Note: the PDK is modified. The flow below ran on IHP SG13G2 with a modified .lib file, in which the cells' delays, pin capacitances and power were randomly rescaled. The results are therefore not those of the original IHP SG13G2. The other PDK files (.lef, .gds, wire RC) are unchanged.

--- config.mk ---
export PLATFORM = ihp-sg13g2
export DESIGN_NAME = handshake_skid_dff
export DESIGN_NICKNAME = d
export VERILOG_FILES = /design/src/rtl/handshake_pkg.sv /design/src/rtl/handshake_skid_dff.sv
export SDC_FILE = /design/constraint.sdc
export NUM_CORES = 1
export LEC_CHECK = 0
export BUFFER_PORTS_ARGS = -buffer_cell sg13g2_buf_2
export CORE_MARGIN = 24
export CORE_UTILIZATION = 59
export DETAILED_ROUTE_END_ITERATION = 12
export LIB_FILES = /design/modified/sg13g2_stdcell_typ_1p20V_25C.lib
export PLACE_DENSITY = 0.95
export SLEW_MARGIN = 30
export SYNTH_ARGS = -nofsm -noshare
export SYNTH_HDL_FRONTEND = slang
export SYNTH_SLANG_ARGS = --single-unit
--- constraint.sdc ---
create_clock -name clk_i -period 1.16 [get_ports clk_i]
set_input_delay 0.058 -clock clk_i [delete_from_list [all_inputs] [get_ports clk_i]]
set_output_delay 0.058 -clock clk_i [all_outputs]
set_load 0.01 [all_outputs]
--- src/rtl/handshake_pkg.sv ---
// Shared definitions for the handshake register slices.
//   hs_state_e : slice occupancy state (HS_EMPTY / HS_BUSY / HS_FULL)
//   hs_valid   : downstream valid implied by a state
//   hs_ready   : upstream ready implied by a state
package handshake_pkg;

    typedef enum logic [1:0] {
        HS_EMPTY = 2'd0,
        HS_BUSY  = 2'd1,
        HS_FULL  = 2'd2
    } hs_state_e;

    function automatic logic hs_valid(input hs_state_e st);
        return (st == HS_BUSY) || (st == HS_FULL);
    endfunction

    function automatic logic hs_ready(input hs_state_e st);
        return (st == HS_EMPTY) || (st == HS_BUSY);
    endfunction

endpackage

--- src/rtl/handshake_skid_dff.sv ---
// Valid/ready register slice with registered forward and backward paths (2-entry skid buffer).
// Every output is driven straight from a flop, so no input reaches an output combinationally.
// Full throughput (1 beat/cycle), forward latency 1 cycle.
//
// Optional feature: define HANDSHAKE_SKID_FLUSH_EN to add flush_i, which empties the slice
// on the next edge, discarding any transfer in that cycle.
//
// Ports:
//   clk_i    clock, rising edge
//   rst_i    asynchronous active-high reset
//   data_i   upstream payload
//   valid_i  upstream beat valid
//   ready_o  upstream may transfer (registered)
//   data_o   downstream payload (registered)
//   valid_o  downstream beat valid (registered)
//   ready_i  downstream accepts beat
//   flush_i  synchronous flush (only with HANDSHAKE_SKID_FLUSH_EN)
module handshake_skid_dff
    import handshake_pkg::*;
#(
    parameter int unsigned DATA_WIDTH = 64
) (
    input  logic                  clk_i,
    input  logic                  rst_i,
    input  logic [DATA_WIDTH-1:0] data_i,
    input  logic                  valid_i,
    output logic                  ready_o,
    output logic [DATA_WIDTH-1:0] data_o,
    output logic                  valid_o,
`ifdef HANDSHAKE_SKID_FLUSH_EN
    input  logic                  flush_i,
`endif
    input  logic                  ready_i
);

    hs_state_e             state_q, state_d;
    logic                  valid_q, valid_d;
    logic                  ready_q, ready_d;
    logic [DATA_WIDTH-1:0] data_q, data_d;
    logic [DATA_WIDTH-1:0] skid_q, skid_d;
    logic                  acc_in, acc_out;

    assign acc_in  = valid_i & ready_q;
    assign acc_out = valid_q & ready_i;

    always_comb begin
        state_d = state_q;
        data_d  = data_q;
        skid_d  = skid_q;

        unique case (state_q)
            HS_EMPTY: begin
                if (acc_in) begin
                    state_d = HS_BUSY;
                    data_d  = data_i;
                end
            end
            HS_BUSY: begin
                if (acc_in && !acc_out) begin
                    state_d = HS_FULL;
                    skid_d  = data_i;
                end else if (!acc_in && acc_out) begin
                    state_d = HS_EMPTY;
                end else if (acc_in && acc_out) begin
                    data_d = data_i;
                end
            end
            HS_FULL: begin
                // ready_o is low here, so acc_in cannot occur.
                if (acc_out) begin
                    state_d = HS_BUSY;
                    data_d  = skid_q;
                end
            end
            default: state_d = HS_EMPTY;
        endcase

`ifdef HANDSHAKE_SKID_FLUSH_EN
        // Stored payload may still be written; it is invisible once valid_o is low.
        if (flush_i) begin
            state_d = HS_EMPTY;
        end
`endif

        // Handshake outputs are registered alongside the state, not decoded from state_q.
        valid_d = hs_valid(state_d);
        ready_d = hs_ready(state_d);
    end

    always_ff @(posedge clk_i or posedge rst_i) begin
        if (rst_i) begin
            state_q <= HS_EMPTY;
            valid_q <= 1'b0;
            ready_q <= 1'b1;
        end else begin
            state_q <= state_d;
            valid_q <= valid_d;
            ready_q <= ready_d;
        end
    end

    // Payload registers carry no reset; their content is qualified by valid_q.
    always_ff @(posedge clk_i) begin
        data_q <= data_d;
        skid_q <= skid_d;
    end

    assign valid_o = valid_q;
    assign ready_o = ready_q;
    assign data_o  = data_q;

endmodule

--- ihp-sg13g2_excerpts/config.mk ---
# From ihp-sg13g2/config.mk (excerpt)
# A value set with ?= is a default, which the design's own settings replace.
export DONT_USE_CELLS += \
sg13g2_lgcp_1 \
sg13g2_sighold \
sg13g2_slgcp_1 \
sg13g2_dfrbp_2
export CORE_MARGIN ?= 17.5
export PLACE_DENSITY ?= 0.65
export MIN_ROUTING_LAYER    ?= Metal2
export MAX_ROUTING_LAYER    ?= Metal5
--- ihp-sg13g2_excerpts/tech.lef ---
# From ihp-sg13g2/lef/sg13g2_tech.lef (excerpt)
LAYER Metal2
  TYPE ROUTING ;
  DIRECTION VERTICAL ;
  PITCH 0.48 ;
  WIDTH 0.20 ;
END Metal2
LAYER Metal3
  TYPE ROUTING ;
  DIRECTION HORIZONTAL ;
  PITCH 0.42 ;
  WIDTH 0.20 ;
END Metal3
LAYER Metal4
  TYPE ROUTING ;
  DIRECTION VERTICAL ;
  PITCH 0.48 ;
  WIDTH 0.20 ;
END Metal4
LAYER Metal5
  TYPE ROUTING ;
  DIRECTION HORIZONTAL ;
  PITCH 0.42 ;
  WIDTH 0.20 ;
END Metal5
# From ihp-sg13g2/lef/sg13g2_stdcell.lef (excerpt)
SITE CoreSite
  CLASS CORE ;
  SIZE 0.48 BY 3.78 ;
END CoreSite
--- ihp-sg13g2_excerpts/setRC.tcl ---
# From ihp-sg13g2/setRC.tcl (excerpt)
# kohm/um and pF/um, for estimates until the routed wires are extracted.
set_layer_rc -layer Metal2 -resistance 2.53519E-03 -capacitance 1.69121E-04
set_layer_rc -layer Metal3 -resistance 1.54329E-03 -capacitance 1.82832E-04
set_layer_rc -layer Metal4 -resistance 6.31424E-04 -capacitance 1.66454E-04
set_layer_rc -layer Metal5 -resistance 6.84051E-04 -capacitance 8.57431E-05
set_wire_rc -signal -resistance 2.07259E-03 -capacitance 1.73072E-04
set_wire_rc -clock -resistance 2.48603E-03 -capacitance 1.44812E-04
--- ihp-sg13g2_excerpts/modified/cells.lib ---
/* modified .lib: these are not the original PDK's values */
/* Excerpt of the modified library that the flow read. Cells: for some kinds of gate, the type with
   the most instances after synthesis of the first run. Some cells of the worst setup path after
   synthesis of the first run are included. Some of that path's arcs have their delay table, with
   only the index points near the path's slews and loads. The other tables are samples, cut to their
   first index points. Everything else is left out. */
/* /design/modified/sg13g2_stdcell_typ_1p20V_25C.lib (modified) */
library (sg13g2_stdcell_typ_1p20V_25C) {
  delay_model : table_lookup;
  capacitive_load_unit (1,pf);
  leakage_power_unit : "1pW";
  time_unit : "1ns";
  voltage_unit : "1V";
  input_threshold_pct_fall : 50;
  input_threshold_pct_rise : 50;
  nom_voltage : 1.2;
  output_threshold_pct_fall : 50;
  output_threshold_pct_rise : 50;
  slew_lower_threshold_pct_fall : 20;
  slew_lower_threshold_pct_rise : 20;
  slew_upper_threshold_pct_fall : 80;
  slew_upper_threshold_pct_rise : 80;
  power_lut_template (POWER_7x7ds1) {
    variable_1 : input_transition_time;
    variable_2 : total_output_net_capacitance;
  }
  lu_table_template (TIMING_DELAY_7x7ds1) {
    variable_1 : input_net_transition;
    variable_2 : total_output_net_capacitance;
  }
  power_lut_template (passive_POWER_7x1ds1) {
    variable_1 : input_transition_time;
  }
  cell (sg13g2_a21oi_2) {
    area : 14.5152;
    cell_leakage_power : 146.525;
    pin (Y) {
      direction : "output";
      function : "!((A1*A2)+B1)";
      max_capacitance : 0.6;
      timing () {
        related_pin : "A1";
        timing_sense : negative_unate;
        timing_type : combinational;
        cell_rise (TIMING_DELAY_7x7ds1) {
          index_1 ("0.0186, 0.0966");
          index_2 ("0.001, 0.0468, 0.078");
          values ( \
            "0.0384203, 0.160668, 0.242102", \
            "0.0605681, 0.189804, 0.271652" \
          );
        }
      }
    }
    pin (A1) {
      direction : "input";
      capacitance : 0.00685939;
    }
    pin (A2) {
      direction : "input";
      capacitance : 0.00717473;
    }
    pin (B1) {
      direction : "input";
      capacitance : 0.00665533;
    }
  }
  cell (sg13g2_and2_1) {
    area : 9.072;
    cell_leakage_power : 86.6943;
    pin (X) {
      direction : "output";
      function : "(A*B)";
      max_capacitance : 0.3;
      timing () {
        related_pin : "A";
        timing_sense : positive_unate;
        timing_type : combinational;
        cell_rise (TIMING_DELAY_7x7ds1) {
          index_1 ("0.0186, 0.0966");
          index_2 ("0.001, 0.0234");
          values ( \
            "0.0689494, 0.140485", \
            "0.102427, 0.174975" \
          );
        }
      }
    }
    pin (A) {
      direction : "input";
      capacitance : 0.00251713;
    }
    pin (B) {
      direction : "input";
      capacitance : 0.00251076;
    }
  }
  cell (sg13g2_buf_16) {
    area : 45.36;
    cell_leakage_power : 1011.33;
    pin (X) {
      direction : "output";
      function : "A";
      max_capacitance : 4.8;
      internal_power () {
        related_pin : "A";
        rise_power (POWER_7x7ds1) {
          index_1 ("0.0186, 0.0966, 0.174");
          index_2 ("0.001, 0.3744, 0.624");
          values ( \
            "0.0688526, 0.0766216, 0.0771394", \
            "0.06777, 0.0731623, 0.0749518", \
            "0.0688729, 0.0719805, 0.0725162" \
          );
        }
      }
    }
    pin (A) {
      direction : "input";
      capacitance : 0.0209714;
    }
  }
  cell (sg13g2_buf_8) {
    area : 23.5872;
    pin (X) {
      direction : "output";
      function : "A";
      max_capacitance : 2.4;
      timing () {
        related_pin : "A";
        timing_sense : positive_unate;
        timing_type : combinational;
        cell_rise (TIMING_DELAY_7x7ds1) {
          index_1 ("0.0186, 0.0966");
          index_2 ("0.001, 0.1872");
          values ( \
            "0.0413441, 0.0952461", \
            "0.0693221, 0.124094" \
          );
        }
      }
    }
    pin (A) {
      direction : "input";
      capacitance : 0.0105359;
    }
  }
  cell (sg13g2_dfrbpq_1) {
    area : 48.9888;
    cell_leakage_power : 464.57;
    pin (Q) {
      direction : "output";
      function : "IQ";
      max_capacitance : 0.3;
      timing () {
        related_pin : "CLK";
        timing_sense : non_unate;
        timing_type : rising_edge;
        cell_rise (TIMING_DELAY_7x7ds1) {
          index_1 ("0.0186, 0.0966");
          index_2 ("0.001, 0.0234, 0.039");
          values ( \
            "0.104729, 0.148443, 0.177464", \
            "0.129902, 0.174, 0.2031" \
          );
        }
      }
    }
    pin (CLK) {
      direction : "input";
      capacitance : 0.00268659;
      internal_power () {
        rise_power (passive_POWER_7x1ds1) {
          index_1 ("0.0186, 0.0966");
          values ( \
            "0.00729089, 0.00703593" \
          );
        }
      }
    }
    pin (D) {
      direction : "input";
      capacitance : 0.00137703;
    }
    pin (RESET_B) {
      direction : "input";
      capacitance : 0.00493406;
    }
    ff (IQ,IQN) {
      clear : "RESET_B'";
      clocked_on : "CLK";
      next_state : "D";
    }
  }
  cell (sg13g2_inv_1) {
    area : 5.4432;
    cell_leakage_power : 51.0326;
    pin (Y) {
      direction : "output";
      function : "!(A)";
      max_capacitance : 0.3;
      timing () {
        related_pin : "A";
        timing_sense : negative_unate;
        timing_type : combinational;
        cell_rise (TIMING_DELAY_7x7ds1) {
          index_1 ("0.0186, 0.0966, 0.174");
          index_2 ("0.001, 0.0234, 0.039");
          values ( \
            "0.0146009, 0.0602768, 0.0909773", \
            "0.0282817, 0.0904391, 0.122363", \
            "0.0351161, 0.114331, 0.149978" \
          );
        }
      }
    }
    pin (A) {
      direction : "input";
      capacitance : 0.00384238;
    }
  }
  cell (sg13g2_mux2_1) {
    area : 18.144;
    cell_leakage_power : 174.901;
    pin (X) {
      direction : "output";
      function : "(!S*A0)+(S*A1)";
      max_capacitance : 0.3;
      timing () {
        related_pin : "A0";
        timing_sense : positive_unate;
        timing_type : combinational;
        cell_fall (TIMING_DELAY_7x7ds1) {
          index_1 ("0.0186, 0.0966, 0.174");
          index_2 ("0.001, 0.0234");
          values ( \
            "0.0816357, 0.144157", \
            "0.108178, 0.171615", \
            "0.128286, 0.193628" \
          );
        }
      }
      internal_power () {
        related_pin : "S";
        rise_power (POWER_7x7ds1) {
          index_1 ("0.0186, 0.0966, 0.174");
          index_2 ("0.001, 0.0234");
          values ( \
            "0.00807833, 0.00841706", \
            "0.00799703, 0.00831859", \
            "0.00796926, 0.00822781" \
          );
        }
      }
    }
    pin (A0) {
      direction : "input";
      capacitance : 0.00344788;
    }
    pin (A1) {
      direction : "input";
      capacitance : 0.00357692;
    }
    pin (S) {
      direction : "input";
      capacitance : 0.00626238;
    }
  }
  cell (sg13g2_nand2b_1) {
    area : 9.072;
    pin (Y) {
      direction : "output";
      function : "!(!A_N*B)";
      max_capacitance : 0.3;
      timing () {
        related_pin : "A_N";
        timing_sense : positive_unate;
        timing_type : combinational;
        cell_rise (TIMING_DELAY_7x7ds1) {
          index_1 ("0.0186, 0.0966");
          index_2 ("0.001, 0.0234, 0.039");
          values ( \
            "0.0437555, 0.0987529, 0.135311", \
            "0.0717705, 0.127247, 0.163962" \
          );
        }
      }
    }
    pin (A_N) {
      direction : "input";
      capacitance : 0.00215249;
    }
    pin (B) {
      direction : "input";
      capacitance : 0.00290436;
    }
  }
  cell (sg13g2_nand2b_2) {
    area : 14.5152;
    cell_leakage_power : 180.899;
    pin (Y) {
      direction : "output";
      function : "!(!A_N*B)";
      max_capacitance : 0.6;
    }
    pin (A_N) {
      direction : "input";
      capacitance : 0.00211169;
    }
    pin (B) {
      direction : "input";
      capacitance : 0.00539103;
    }
  }
  cell (sg13g2_nor2_2) {
    area : 10.8864;
    cell_leakage_power : 81.2719;
    pin (Y) {
      direction : "output";
      function : "!(A+B)";
      max_capacitance : 0.3;
      timing () {
        related_pin : "A";
        timing_sense : negative_unate;
        timing_type : combinational;
        cell_rise (TIMING_DELAY_7x7ds1) {
          index_1 ("0.0186, 0.0966");
          index_2 ("0.001, 0.0234");
          values ( \
            "0.0370309, 0.0998308", \
            "0.0589644, 0.128684" \
          );
        }
      }
    }
    pin (A) {
      direction : "input";
      capacitance : 0.00713808;
    }
    pin (B) {
      direction : "input";
      capacitance : 0.00689331;
    }
  }
  cell (sg13g2_o21ai_1) {
    area : 9.072;
    cell_leakage_power : 115.242;
    pin (Y) {
      direction : "output";
      function : "!((A1+A2)*B1)";
      max_capacitance : 0.3;
      timing () {
        related_pin : "A1";
        timing_sense : negative_unate;
        timing_type : combinational;
        cell_rise (TIMING_DELAY_7x7ds1) {
          index_1 ("0.0186, 0.0966");
          index_2 ("0.001, 0.0234");
          values ( \
            "0.0474575, 0.158775", \
            "0.0676973, 0.181783" \
          );
        }
      }
    }
    pin (A1) {
      direction : "input";
      capacitance : 0.0032704;
    }
    pin (A2) {
      direction : "input";
      capacitance : 0.00324038;
    }
    pin (B1) {
      direction : "input";
      capacitance : 0.00311334;
    }
  }
  cell (sg13g2_or2_1) {
    area : 9.072;
    cell_leakage_power : 85.0223;
    pin (X) {
      direction : "output";
      function : "(A+B)";
      max_capacitance : 0.3;
      timing () {
        related_pin : "A";
        timing_sense : positive_unate;
        timing_type : combinational;
        cell_rise (TIMING_DELAY_7x7ds1) {
          index_1 ("0.0186, 0.0966");
          index_2 ("0.001, 0.0234, 0.039");
          values ( \
            "0.0332564, 0.0721812, 0.0978067", \
            "0.0551829, 0.0944165, 0.120073" \
          );
        }
      }
    }
    pin (A) {
      direction : "input";
      capacitance : 0.00308594;
    }
    pin (B) {
      direction : "input";
      capacitance : 0.0028714;
    }
  }
  cell (sg13g2_tiehi) {
    area : 7.2576;
    cell_leakage_power : 37.1623;
    pin (L_HI) {
      direction : "output";
      function : "1";
    }
  }
  cell (sg13g2_xnor2_1) {
    area : 14.5152;
    cell_leakage_power : 118.808;
    pin (Y) {
      direction : "output";
      function : "!(A^B)";
      max_capacitance : 0.3;
      timing () {
        related_pin : "A";
        timing_sense : non_unate;
        timing_type : combinational;
        cell_rise (TIMING_DELAY_7x7ds1) {
          index_1 ("0.0186, 0.0966, 0.174");
          index_2 ("0.001, 0.0234, 0.039");
          values ( \
            "0.0440608, 0.150996, 0.223841", \
            "0.0663696, 0.177052, 0.250192", \
            "0.0802282, 0.199557, 0.273329" \
          );
        }
      }
    }
    pin (A) {
      direction : "input";
      capacitance : 0.00668993;
    }
    pin (B) {
      direction : "input";
      capacitance : 0.00605509;
    }
  }
}
(results with the modified .lib)
---- Cells and area after synthesis of the first run, for the excerpt's cell types ----
cells by type
  cell             count  area (um^2)
  mux2_1           192    3,483.6
  dfrbpq_1         132    6,466.5
  buf_16           12     544.3
  o21ai_1          3      27.2
  inv_1            3      16.3
  buf_8            2      47.2
  nand2b_2         2      29.0
  a21oi_2          1      14.5
  xnor2_1          1      14.5
  nor2_2           1      10.9
  and2_1           1      9.1
  nand2b_1         1      9.1
  or2_1            1      9.1
  tiehi            1      7.3
  other types (4)  12     137.9
  total            365    10,826.5

---- Cell delays on the worst setup path before layout of the first run ----
Ideal clock, no wire load.
launch
  path kind ............................... reg2reg
  launch clock arrival .................... 0.0000 ns
arcs
  cell      arc       transitions   input slew (ns)  fanout  output load (pF)  cell delay (ns)
  dfrbpq_1  CLK to Q  rise to rise  0.0000           2       0.0076            0.1116
  nand2b_1  A_N to Y  rise to rise  0.0286           1       0.0048            0.0565
  buf_4     A to X    rise to rise  0.0316           5       0.0242            0.0716
  buf_8     A to X    rise to rise  0.0308           10      0.0570            0.0620
  buf_2     A to X    rise to rise  0.0310           10      0.0538            0.1052
  mux2_1    S to X    rise to fall  0.0875           1       0.0034            0.1471
  mux2_1    A0 to X   fall to fall  0.0304           1       0.0014            0.0867
end of the path
  arrival time ............................ 0.6409 ns
  required time ........................... 1.0796 ns
  slack ................................... 0.4388 ns

(results with the modified .lib)
==> out/metrics.yaml, run 1 <==
run_status:
  outcome: "complete, but fails checks"
  violations: "max-fanout violations"
final_layout:
  final_util_pct: 81.1
  nFillCells: 571
  num_antenna_cells: 0
  stdcell_count: 756
  multi_input_area_um2: 3640
  seqCellArea_um2: 6470
  final_net_count: 822
  final_cell_area_um2: 14500
  drive_gt1_share_pct: 25.9
  synthToLayoutAreaGrowth_pct: 34.2
setup_path:
  start_kind: "flip-flop"
  critPathKind: "flip-flop to flip-flop"
  cp_top_family: "buffers and inverters"
  r2r-end: "data_o[6]$_DFFE_PP_"
  max_stage_delay_ps: 220
  path_cells: "nand2b_1 -> buf_1 -> buf_1 -> mux2_1 -> mux2_1"
  r2r_slack_ps: 130
  crit_buf_inv: 2
  crit_path_top_delay_cell: "buf_1"
  path_max_fanout: 8
  cp.arrival_ps: 1270
  startpoint: "state_q[0]$_DFF_PP0_"
  r2r_start: "state_q[0]$_DFF_PP0_"
  worstPathRequired_ps: 1400
  reg2regPathDepth: 5
  worstSetupEndpointType: "flip-flop"
  worst-path-stages: 5
die:
  num_rows: 35
  die_x_um: 183
  start_util_pct: 60.5
  nWellTaps: 0
  die_h_um: 183
  coreArea_um2: 17900
  num_io_pins: 134
  die_area_um2: 33700
clock_network:
  cts_buffers: 49
  worstSkewPairLatency_ps: 320
  cts.sinks: 132
  tritoncts: "built"
  cts_hold_repair.buffers: 68
  cts_setup_buffers: 0
  htree_levels: 5
  cts_resized: 0
  cts_root_buffer: "buf_4"
  clk_pin_slew_ps: 30
  clk_path_buf_depth: 3
route:
  drt.antenna.violating_nets: 0
  drc: 0
  dr.pass1.iters: 4
  routed-wl-metal4_um: 396
  vias_per_cell: 5.21
  dr_wl_metal3_mm: 8.48
  vias: 3941
  route.layer.metal2.wl_mm: 13.5
  drt_wl_total_mm: 22.4
  routedWlPerCell_um: 29.6
  top_layer: "Metal4"
  drt_iter0_markers: 193
synthesis:
  synth_area_um2: 10800
  ys_ff_latch: 132
  avgSynthCellArea_um2: 29.7
  ys_types: 18
  synth-xor-area-share_pct: 0.134
  ys_seq_area_share_pct: 59.7
  yosysTopAreaCellShare_pct: 59.7
  yosys.area.top_type: "dfrbpq_1"
  muxShareOfSynthArea_pct: 32.2
  synth_area_leaders: "dfrbpq_1 (60%), mux2_1 (32%), buf_16 (5.0%)"
  yosys.area_share.simple_pct: 0.888
  synth_comb_area_leader: "multiplexers"
  yosys_warnings: 1
  syn_inst: 365
  synth-compound-area-share_pct: 0.385
sta:
  tightestPinTransition_ps: 222
  tns_ps: 0
  slew_violations: 0
  rsz0062_at_grt: "no"
  relSlewSlack_pct: 91.1
  fmax_mhz: 970
  drv_fanout: 1
  layout_setup_ws_ps: 129
  hold_viol_final: 0
  finalSetupViolCount: 0
  fin_crit_ps: 1030
  fin_skew_ps: 7.50
  post-route-period-util_pct: 88.9
min_path:
  hold_start: "data_i[43]"
  worst_hold_path.endpoint: "skid_q[43]$_DFFE_PP_"
  hp-class: "input pin to flip-flop"
  hold_path_depth: 3
place:
  portBuffers: 133
  post-place-ws_ps: 142
  hpwl_mm: 15.0
  placed_cell_area_um2: 12500
  dp_cells: 635
  gp_congestion: 0.542
grt:
  grt_util_all_layers_pct: 9.09
  gr-total-overflow: 0
  antenna_found_initial: 0
  grt_pass1_vias: 4423
  grt_pass1_wl_mm: 33.9
  grt_max_degree: 17
power_and_ir_drop:
  p_per_area_nw_per_um2: 1090
  ir_drop_mv: 12.9
  p_leak_nw: 257
run:
  max_cap_viol_count: 0
-- how the worst max path moves through the flow --
stage                                      end
after global placement     data_o[0]$_DFFE_PP_
after CTS                  data_o[6]$_DFFE_PP_
after detailed placement   data_o[0]$_DFFE_PP_
final                      data_o[6]$_DFFE_PP_
after global routing       data_o[6]$_DFFE_PP_
after floorplan           data_o[13]$_DFFE_PP_
-- Yosys cell counts --
library cell and n:
mux2_1 192, dfrbpq_1 132, buf_16 12, buf_4 5, buf_2 4, inv_1 3
o21ai_1 3, buf_8 2, nand2_2 2, nand2b_2 2, a21oi_2 1, and2_1 1
nand2b_1 1, nor2_1 1, nor2_2 1, or2_1 1, tiehi 1, xnor2_1 1
-- cell type report --
type / instances / share of cell area (%)
clock buffer: 53 / 6.09
inverter: 3 / 0.112
multi-input combinational: 206 / 25.0
sequential: 132 / 44.5
tie: 128 / 6.39
timing repair buffer: 234 / 17.9
-- worst register-to-register path: stages, from the launching register on --
cell and delay, ps:
dfrbpq_1 120, nand2b_1 120, buf_1 190, buf_1 220, mux2_1 190, mux2_1 110
-- placed cells by master (no fill, tap or decap), types with 2 or more instances in the layout --
cell type      count
buf_1             29
dlygate4sd3_1     68
dfrbpq_1         132
buf_2            138
o21ai_1            3
tiehi            128
buf_8             17
mux2_1           192
buf_4             35
nand2b_2           2
inv_1              3
nand2_2            2
-- registers in the layout (all words and copies together), names as in the netlist --
register,cells
state_q,2
valid_o,1
skid_q,64
ready_o,1
data_o,64
-- routing by layer --
metal | track usage, % | up-vias
Metal1 | - | 2071
Metal2 | 24.7 | 1823
Metal3 | 12.7 | 47
Metal4 | 0.427 | 0
Metal5 | 0 | -
-- metrics by stage --
stage / hold WS, ps / total power [mW]
after floorplan: 158 / 11.1
after global placement: 204 / 12.0
after detailed placement: 212 / 12.2
after CTS: 144 / 15.8
after global routing: 146 / 16.7
final: 159 / 15.8
-- where the power goes --
group | internal, mW | switching, mW
clock network | 1.96 | 1.37
registers | 6.22 | 0.941
logic | 3.05 | 2.27
total | 11.2 | 4.58
-- logic make-up (layout without fill, tap and decap cells) --
logic type / after synthesis / count (layout)
AND/OR/NAND/NOR: 9 / 9
flip-flops: 132 / 132
AO/OA/AOI/OAI: 4 / 4
XOR/XNOR: 1 / 1
buffers and inverters: 26 / 290
other: 1 / 128
multiplexers: 192 / 192
(Power assumes the default switching activity.)
==> inputs of run 2 (changes only) <==
--- a/config.mk
+++ b/config.mk
@@ -11,6 +11,7 @@
 export DETAILED_ROUTE_END_ITERATION = 12
 export LIB_FILES = /design/modified/sg13g2_stdcell_typ_1p20V_25C.lib
 export PLACE_DENSITY = 0.95
+export RECOVER_POWER = 25
 export SLEW_MARGIN = 30
 export SYNTH_ARGS = -nofsm -noshare
 export SYNTH_HDL_FRONTEND = slang
(results with the modified .lib)
==> out/metrics.yaml, run 2 (same netlist as run 1, synthesis figures left out) <==
final_layout:
  mostFrequentLayoutCells: "mux2_1 (192), dfrbpq_1 (132), tiehi (128), buf_2 (92), buf_1 (75)"
  num_antenna_cells: 0
  synthToLayoutAreaGrowth_pct: 33.4
  final_common_cell: "mux2_1"
  drive_gt1_share_pct: 19.7
  stdcell_count: 756
  final_net_count: 822
  nFillCells: 604
route:
  vias_per_cell: 5.22
  drt_wl_total_mm: 22.3
  drt.antenna.violating_nets: 0
  drt_iter0_markers: 208
  drc: 0
  vias: 3944
  dr.pass1.iters: 4
  routedWlPerCell_um: 29.5
setup_path:
  path_max_fanout: 8
  worstSetupEndpointType: "flip-flop"
  cp.arrival_ps: 1270
  critPathKind: "flip-flop to flip-flop"
  worstPathRequired_ps: 1400
  start_kind: "flip-flop"
  reg2regPathDepth: 5
run_status:
  outcome: "complete, but fails checks"
  violations: "max-fanout violations"
sta:
  tightestPinTransition_ps: 222
  fmax_mhz: 968
  post-route-period-util_pct: 89.1
  rsz0062_at_grt: "no"
  tns_ps: 0
  finalSetupViolCount: 0
  drv_fanout: 1
  relSlewSlack_pct: 91.2
  fin_skew_ps: 6.86
  slew_violations: 0
  fin_crit_ps: 1030
  hold_viol_final: 0
place:
  portBuffers: 133
  dp_cells: 635
  gp_congestion: 0.542
  hpwl_mm: 15.0
clock_network:
  htree_levels: 5
  worstSkewPairLatency_ps: 320
  cts_buffers: 49
  tritoncts: "built"
  clk_path_buf_depth: 3
  cts_resized: 0
  cts.sinks: 132
  cts_root_buffer: "buf_4"
  clk_pin_slew_ps: 30
die:
  num_rows: 35
  die_area_um2: 33700
  num_io_pins: 134
  coreArea_um2: 17900
  die_x_um: 183
  die_h_um: 183
  nWellTaps: 0
  start_util_pct: 60.5
grt:
  gr-total-overflow: 0
  grt_util_all_layers_pct: 9.09
  grt_pass1_vias: 4423
  antenna_found_initial: 0
  grt_max_degree: 17
  grt_pass1_wl_mm: 33.9
power_and_ir_drop:
  p_per_area_nw_per_um2: 1080
  ir_drop_mv: 12.9
  p_leak_nw: 255
run:
  max_cap_viol_count: 0
min_path:
  hp-class: "input pin to flip-flop"
  hold_path_depth: 3
-- run 2: changes by cell type in the layout (fill, tap and decap cells not counted) --
cell	before	now
buf_1	29	75
buf_2	138	92
nand2_1	0	1
nand2_2	2	1
-- run 2: where the power goes --
group          internal (mW)  switching, mW
registers               6.22          0.929
logic                   2.90           2.26
clock network           1.96           1.37
-- run 2: path summary, 6_finish.rpt --
path	slack, ps	endpoint	from
max in group asynchronous	920	state_q[0]$_DFF_PP0_	rst_i
min in group asynchronous	230	valid_o$_DFF_PP0_	rst_i
worst min register to register	210	valid_o$_DFF_PP0_	state_q[1]$_DFF_PP0_
worst max-delay path	130	data_o[6]$_DFFE_PP_	state_q[0]$_DFF_PP0_
worst min-delay path	160	skid_q[43]$_DFFE_PP_	data_i[43]
worst max register to register	130	data_o[6]$_DFFE_PP_	state_q[0]$_DFF_PP0_
-- run 2: repair_timing --
| action | in CTS | in global routing |
|---|---|---|
| endpoints found under the setup margin | 0 | 0 |
| hold buffers | 68 | 0 |
| setup buffers | 0 | 0 |
| hold endpoints to repair | 136 | 0 |
-- run 2: cell type report --
class	count	area (um^2)	area share, %
multi-input combinational	206	3630	25.2
tie	128	929	6.43
clock buffer	53	885	6.13
timing repair buffer	234	2510	17.4
inverter	3	16.3	0.113
sequential	132	6470	44.8
-- run 2: stage by stage --
| step | total power, mW | setup slack (ps) | hold slack [ps] | cell area (um^2) | util [%] |
|---|---|---|---|---|---|
| after floorplan | 11.1 | 439 | 158 | 11700 | - |
| after global placement | 12.0 | 179 | 204 | 12500 | 70.0 |
| after detailed placement | 12.2 | 142 | 212 | 12500 | 70.0 |
| after CTS | 15.8 | 138 | 144 | 14500 | 81.1 |
| after global routing | 16.5 | 53.0 | 146 | 14400 | 80.6 |
| final | 15.6 | 127 | 160 | 14400 | 80.6 |
-- run 2: layer usage --
metal	GRT usage (%)	up-vias	routed length, um
Metal1	-	2070	-
Metal2	24.7	1822	13400
Metal3	12.7	48	8450
Metal4	0.427	4	433
Metal5	0	-	17
-- run 2: critical path, cell delays in order, from the launching register on --
cell and delay [ps]:
dfrbpq_1 130, nand2b_1 120, buf_1 190, buf_1 220
mux2_1 190, mux2_1 110
==> inputs of run 3 (changes only) <==
--- a/config.mk
+++ b/config.mk
@@ -6,8 +6,10 @@
 export NUM_CORES = 1
 export LEC_CHECK = 0
 export BUFFER_PORTS_ARGS = -buffer_cell sg13g2_buf_2
+export CELL_PAD_IN_SITES_DETAIL_PLACEMENT = 0
+export CELL_PAD_IN_SITES_GLOBAL_PLACEMENT = 1
 export CORE_MARGIN = 24
-export CORE_UTILIZATION = 59
+export CORE_UTILIZATION = 51
 export DETAILED_ROUTE_END_ITERATION = 12
 export LIB_FILES = /design/modified/sg13g2_stdcell_typ_1p20V_25C.lib
 export PLACE_DENSITY = 0.95
(results with the modified .lib)
==> out/metrics.yaml, run 3 (same netlist as run 1, synthesis figures left out) <==
die:
  start_util_pct: 53.2
  num_rows: 37
  coreArea_um2: 20300
  die_x_um: 194
  num_io_pins: 134
  die_area_um2: 37500
  die_h_um: 194
  nWellTaps: 0
route:
  drc: 0
  vias: 3840
  drt_iter0_markers: 150
  vias_per_cell: 5.09
  route.layer.metal2.wl_mm: 12.2
  dr.pass1.iters: 4
  dr_wl_metal3_mm: 8.69
  drt_wl_total_mm: 21.1
  drt.antenna.violating_nets: 0
  routedWlPerCell_um: 27.9
  routed-wl-metal4_um: 164
setup_path:
  path_max_fanout: 8
  reg2regPathDepth: 6
  crit_path_top_delay_cell: "mux2_1"
  critPathKind: "flip-flop to flip-flop"
  worst-path-stages: 6
  crit_buf_inv: 3
  cp.arrival_ps: 1280
  path_cells: "nand2b_1 -> buf_1 -> buf_1 -> buf_1 -> mux2_1 -> mux2_1"
  cp_top_family: "buffers and inverters"
  cpMostUsedCell: "buf_1"
  worstSetupEndpointType: "flip-flop"
  start_kind: "flip-flop"
  worstPathRequired_ps: 1360
  max_stage_delay_ps: 200
sta:
  slew_violations: 0
  post-route-period-util_pct: 93.7
  relSlewSlack_pct: 91.4
  drv_fanout: 1
  fin_skew_ps: 9.15
  fmax_mhz: 920
  tightestPinTransition_ps: 216
  finalSetupViolCount: 0
  hold_viol_final: 0
  tns_ps: 0
  fin_crit_ps: 1090
  rsz0062_at_grt: "no"
clock_network:
  clk_pin_slew_ps: 20
  cts_root_buffer: "buf_8"
  clk_path_buf_depth: 3
  cts_buffers: 49
  tritoncts: "built"
  cts.sinks: 132
  cts_setup_buffers: 0
  worstSkewPairLatency_ps: 280
  htree_levels: 5
power_and_ir_drop:
  p_leak_nw: 336
  p_per_area_nw_per_um2: 1190
  ir_drop_mv: 7.75
run_status:
  outcome: "complete, but fails checks"
  violations: "max-fanout violations"
final_layout:
  stdcell_count: 754
  num_antenna_cells: 0
  drive_gt1_share_pct: 20.0
  synthToLayoutAreaGrowth_pct: 39.1
  final_net_count: 820
  mostFrequentLayoutCells: "mux2_1 (192), dfrbpq_1 (132), tiehi (128), buf_2 (93), buf_1 (72)"
  final_common_cell: "mux2_1"
place:
  gp_congestion: 0.532
  hpwl_mm: 15.0
  portBuffers: 133
  dp_cells: 635
grt:
  gr-total-overflow: 0
  grt_pass1_wl_mm: 31.8
  grt_pass1_vias: 4359
  grt_util_all_layers_pct: 7.67
  antenna_found_initial: 0
  grt_max_degree: 17
run:
  max_cap_viol_count: 0
min_path:
  hp-class: "input pin to flip-flop"
  hold_path_depth: 4
## run 3: per-layer routing
metal / vias up / track usage [%] / part of all wire, %
Metal3: 34 / 11.4 / 41
Metal4: 0 / 0 / 0.78
Metal5: - / 0 / 0
Metal1: 2066 / - / -
Metal2: 1740 / 20.2 / 58
## run 3: repair_timing
item | CTS | global route
hold buffers | 66 | 0
gates resized for setup | 0 | 0
hold endpoints to repair | 96 | 0
## run 3: through the flow
stage	utilization, %	hold slack, ps	power, mW	setup slack (ps)	area, um^2
final	74.0	7.01	17.9	73.1	15100
after global routing	74.0	17.9	18.8	20.5	15100
after CTS	74.5	0.652	18.1	56.8	15200
after detailed placement	61.6	206	12.2	46.0	12500
after global placement	61.6	203	12.0	111	12500
after floorplan	-	158	11.1	439	11700
## run 3: worst paths after layout
check | start | endpoint | slack (ps)
setup / recovery | state_q[0]$_DFF_PP0_ | data_o[13]$_DFFE_PP_ | 70
hold / removal | valid_i | state_q[0]$_DFF_PP0_ | 7
setup reg to reg | state_q[0]$_DFF_PP0_ | data_o[13]$_DFFE_PP_ | 70
hold reg to reg | state_q[1]$_DFF_PP0_ | valid_o$_DFF_PP0_ | 220
max in group asynchronous | rst_i | state_q[0]$_DFF_PP0_ | 860
min in group asynchronous | rst_i | ready_o$_DFF_PP1_ | 280
## run 3: final cells by class
class / instances / area (um^2)
clock buffer: 53 / 1530
fill: 798 / 5280
inverter: 3 / 16.3
multi-input combinational: 206 / 3630
sequential: 132 / 6470
tie: 128 / 929
timing repair buffer: 232 / 2490
## run 3: power breakdown
group	total (mW)	internal (mW)	switching [mW]
clock network	5.67	3.87	1.81
registers	7.13	6.23	0.899
logic	5.08	2.88	2.19
total	17.9	13.0	4.90
## run 3: worst register-to-register path: stages, from the launching register on
cell and delay, ps:
dfrbpq_1 120, nand2b_1 100, buf_1 130, buf_1 180, buf_1 180, mux2_1 200
mux2_1 110
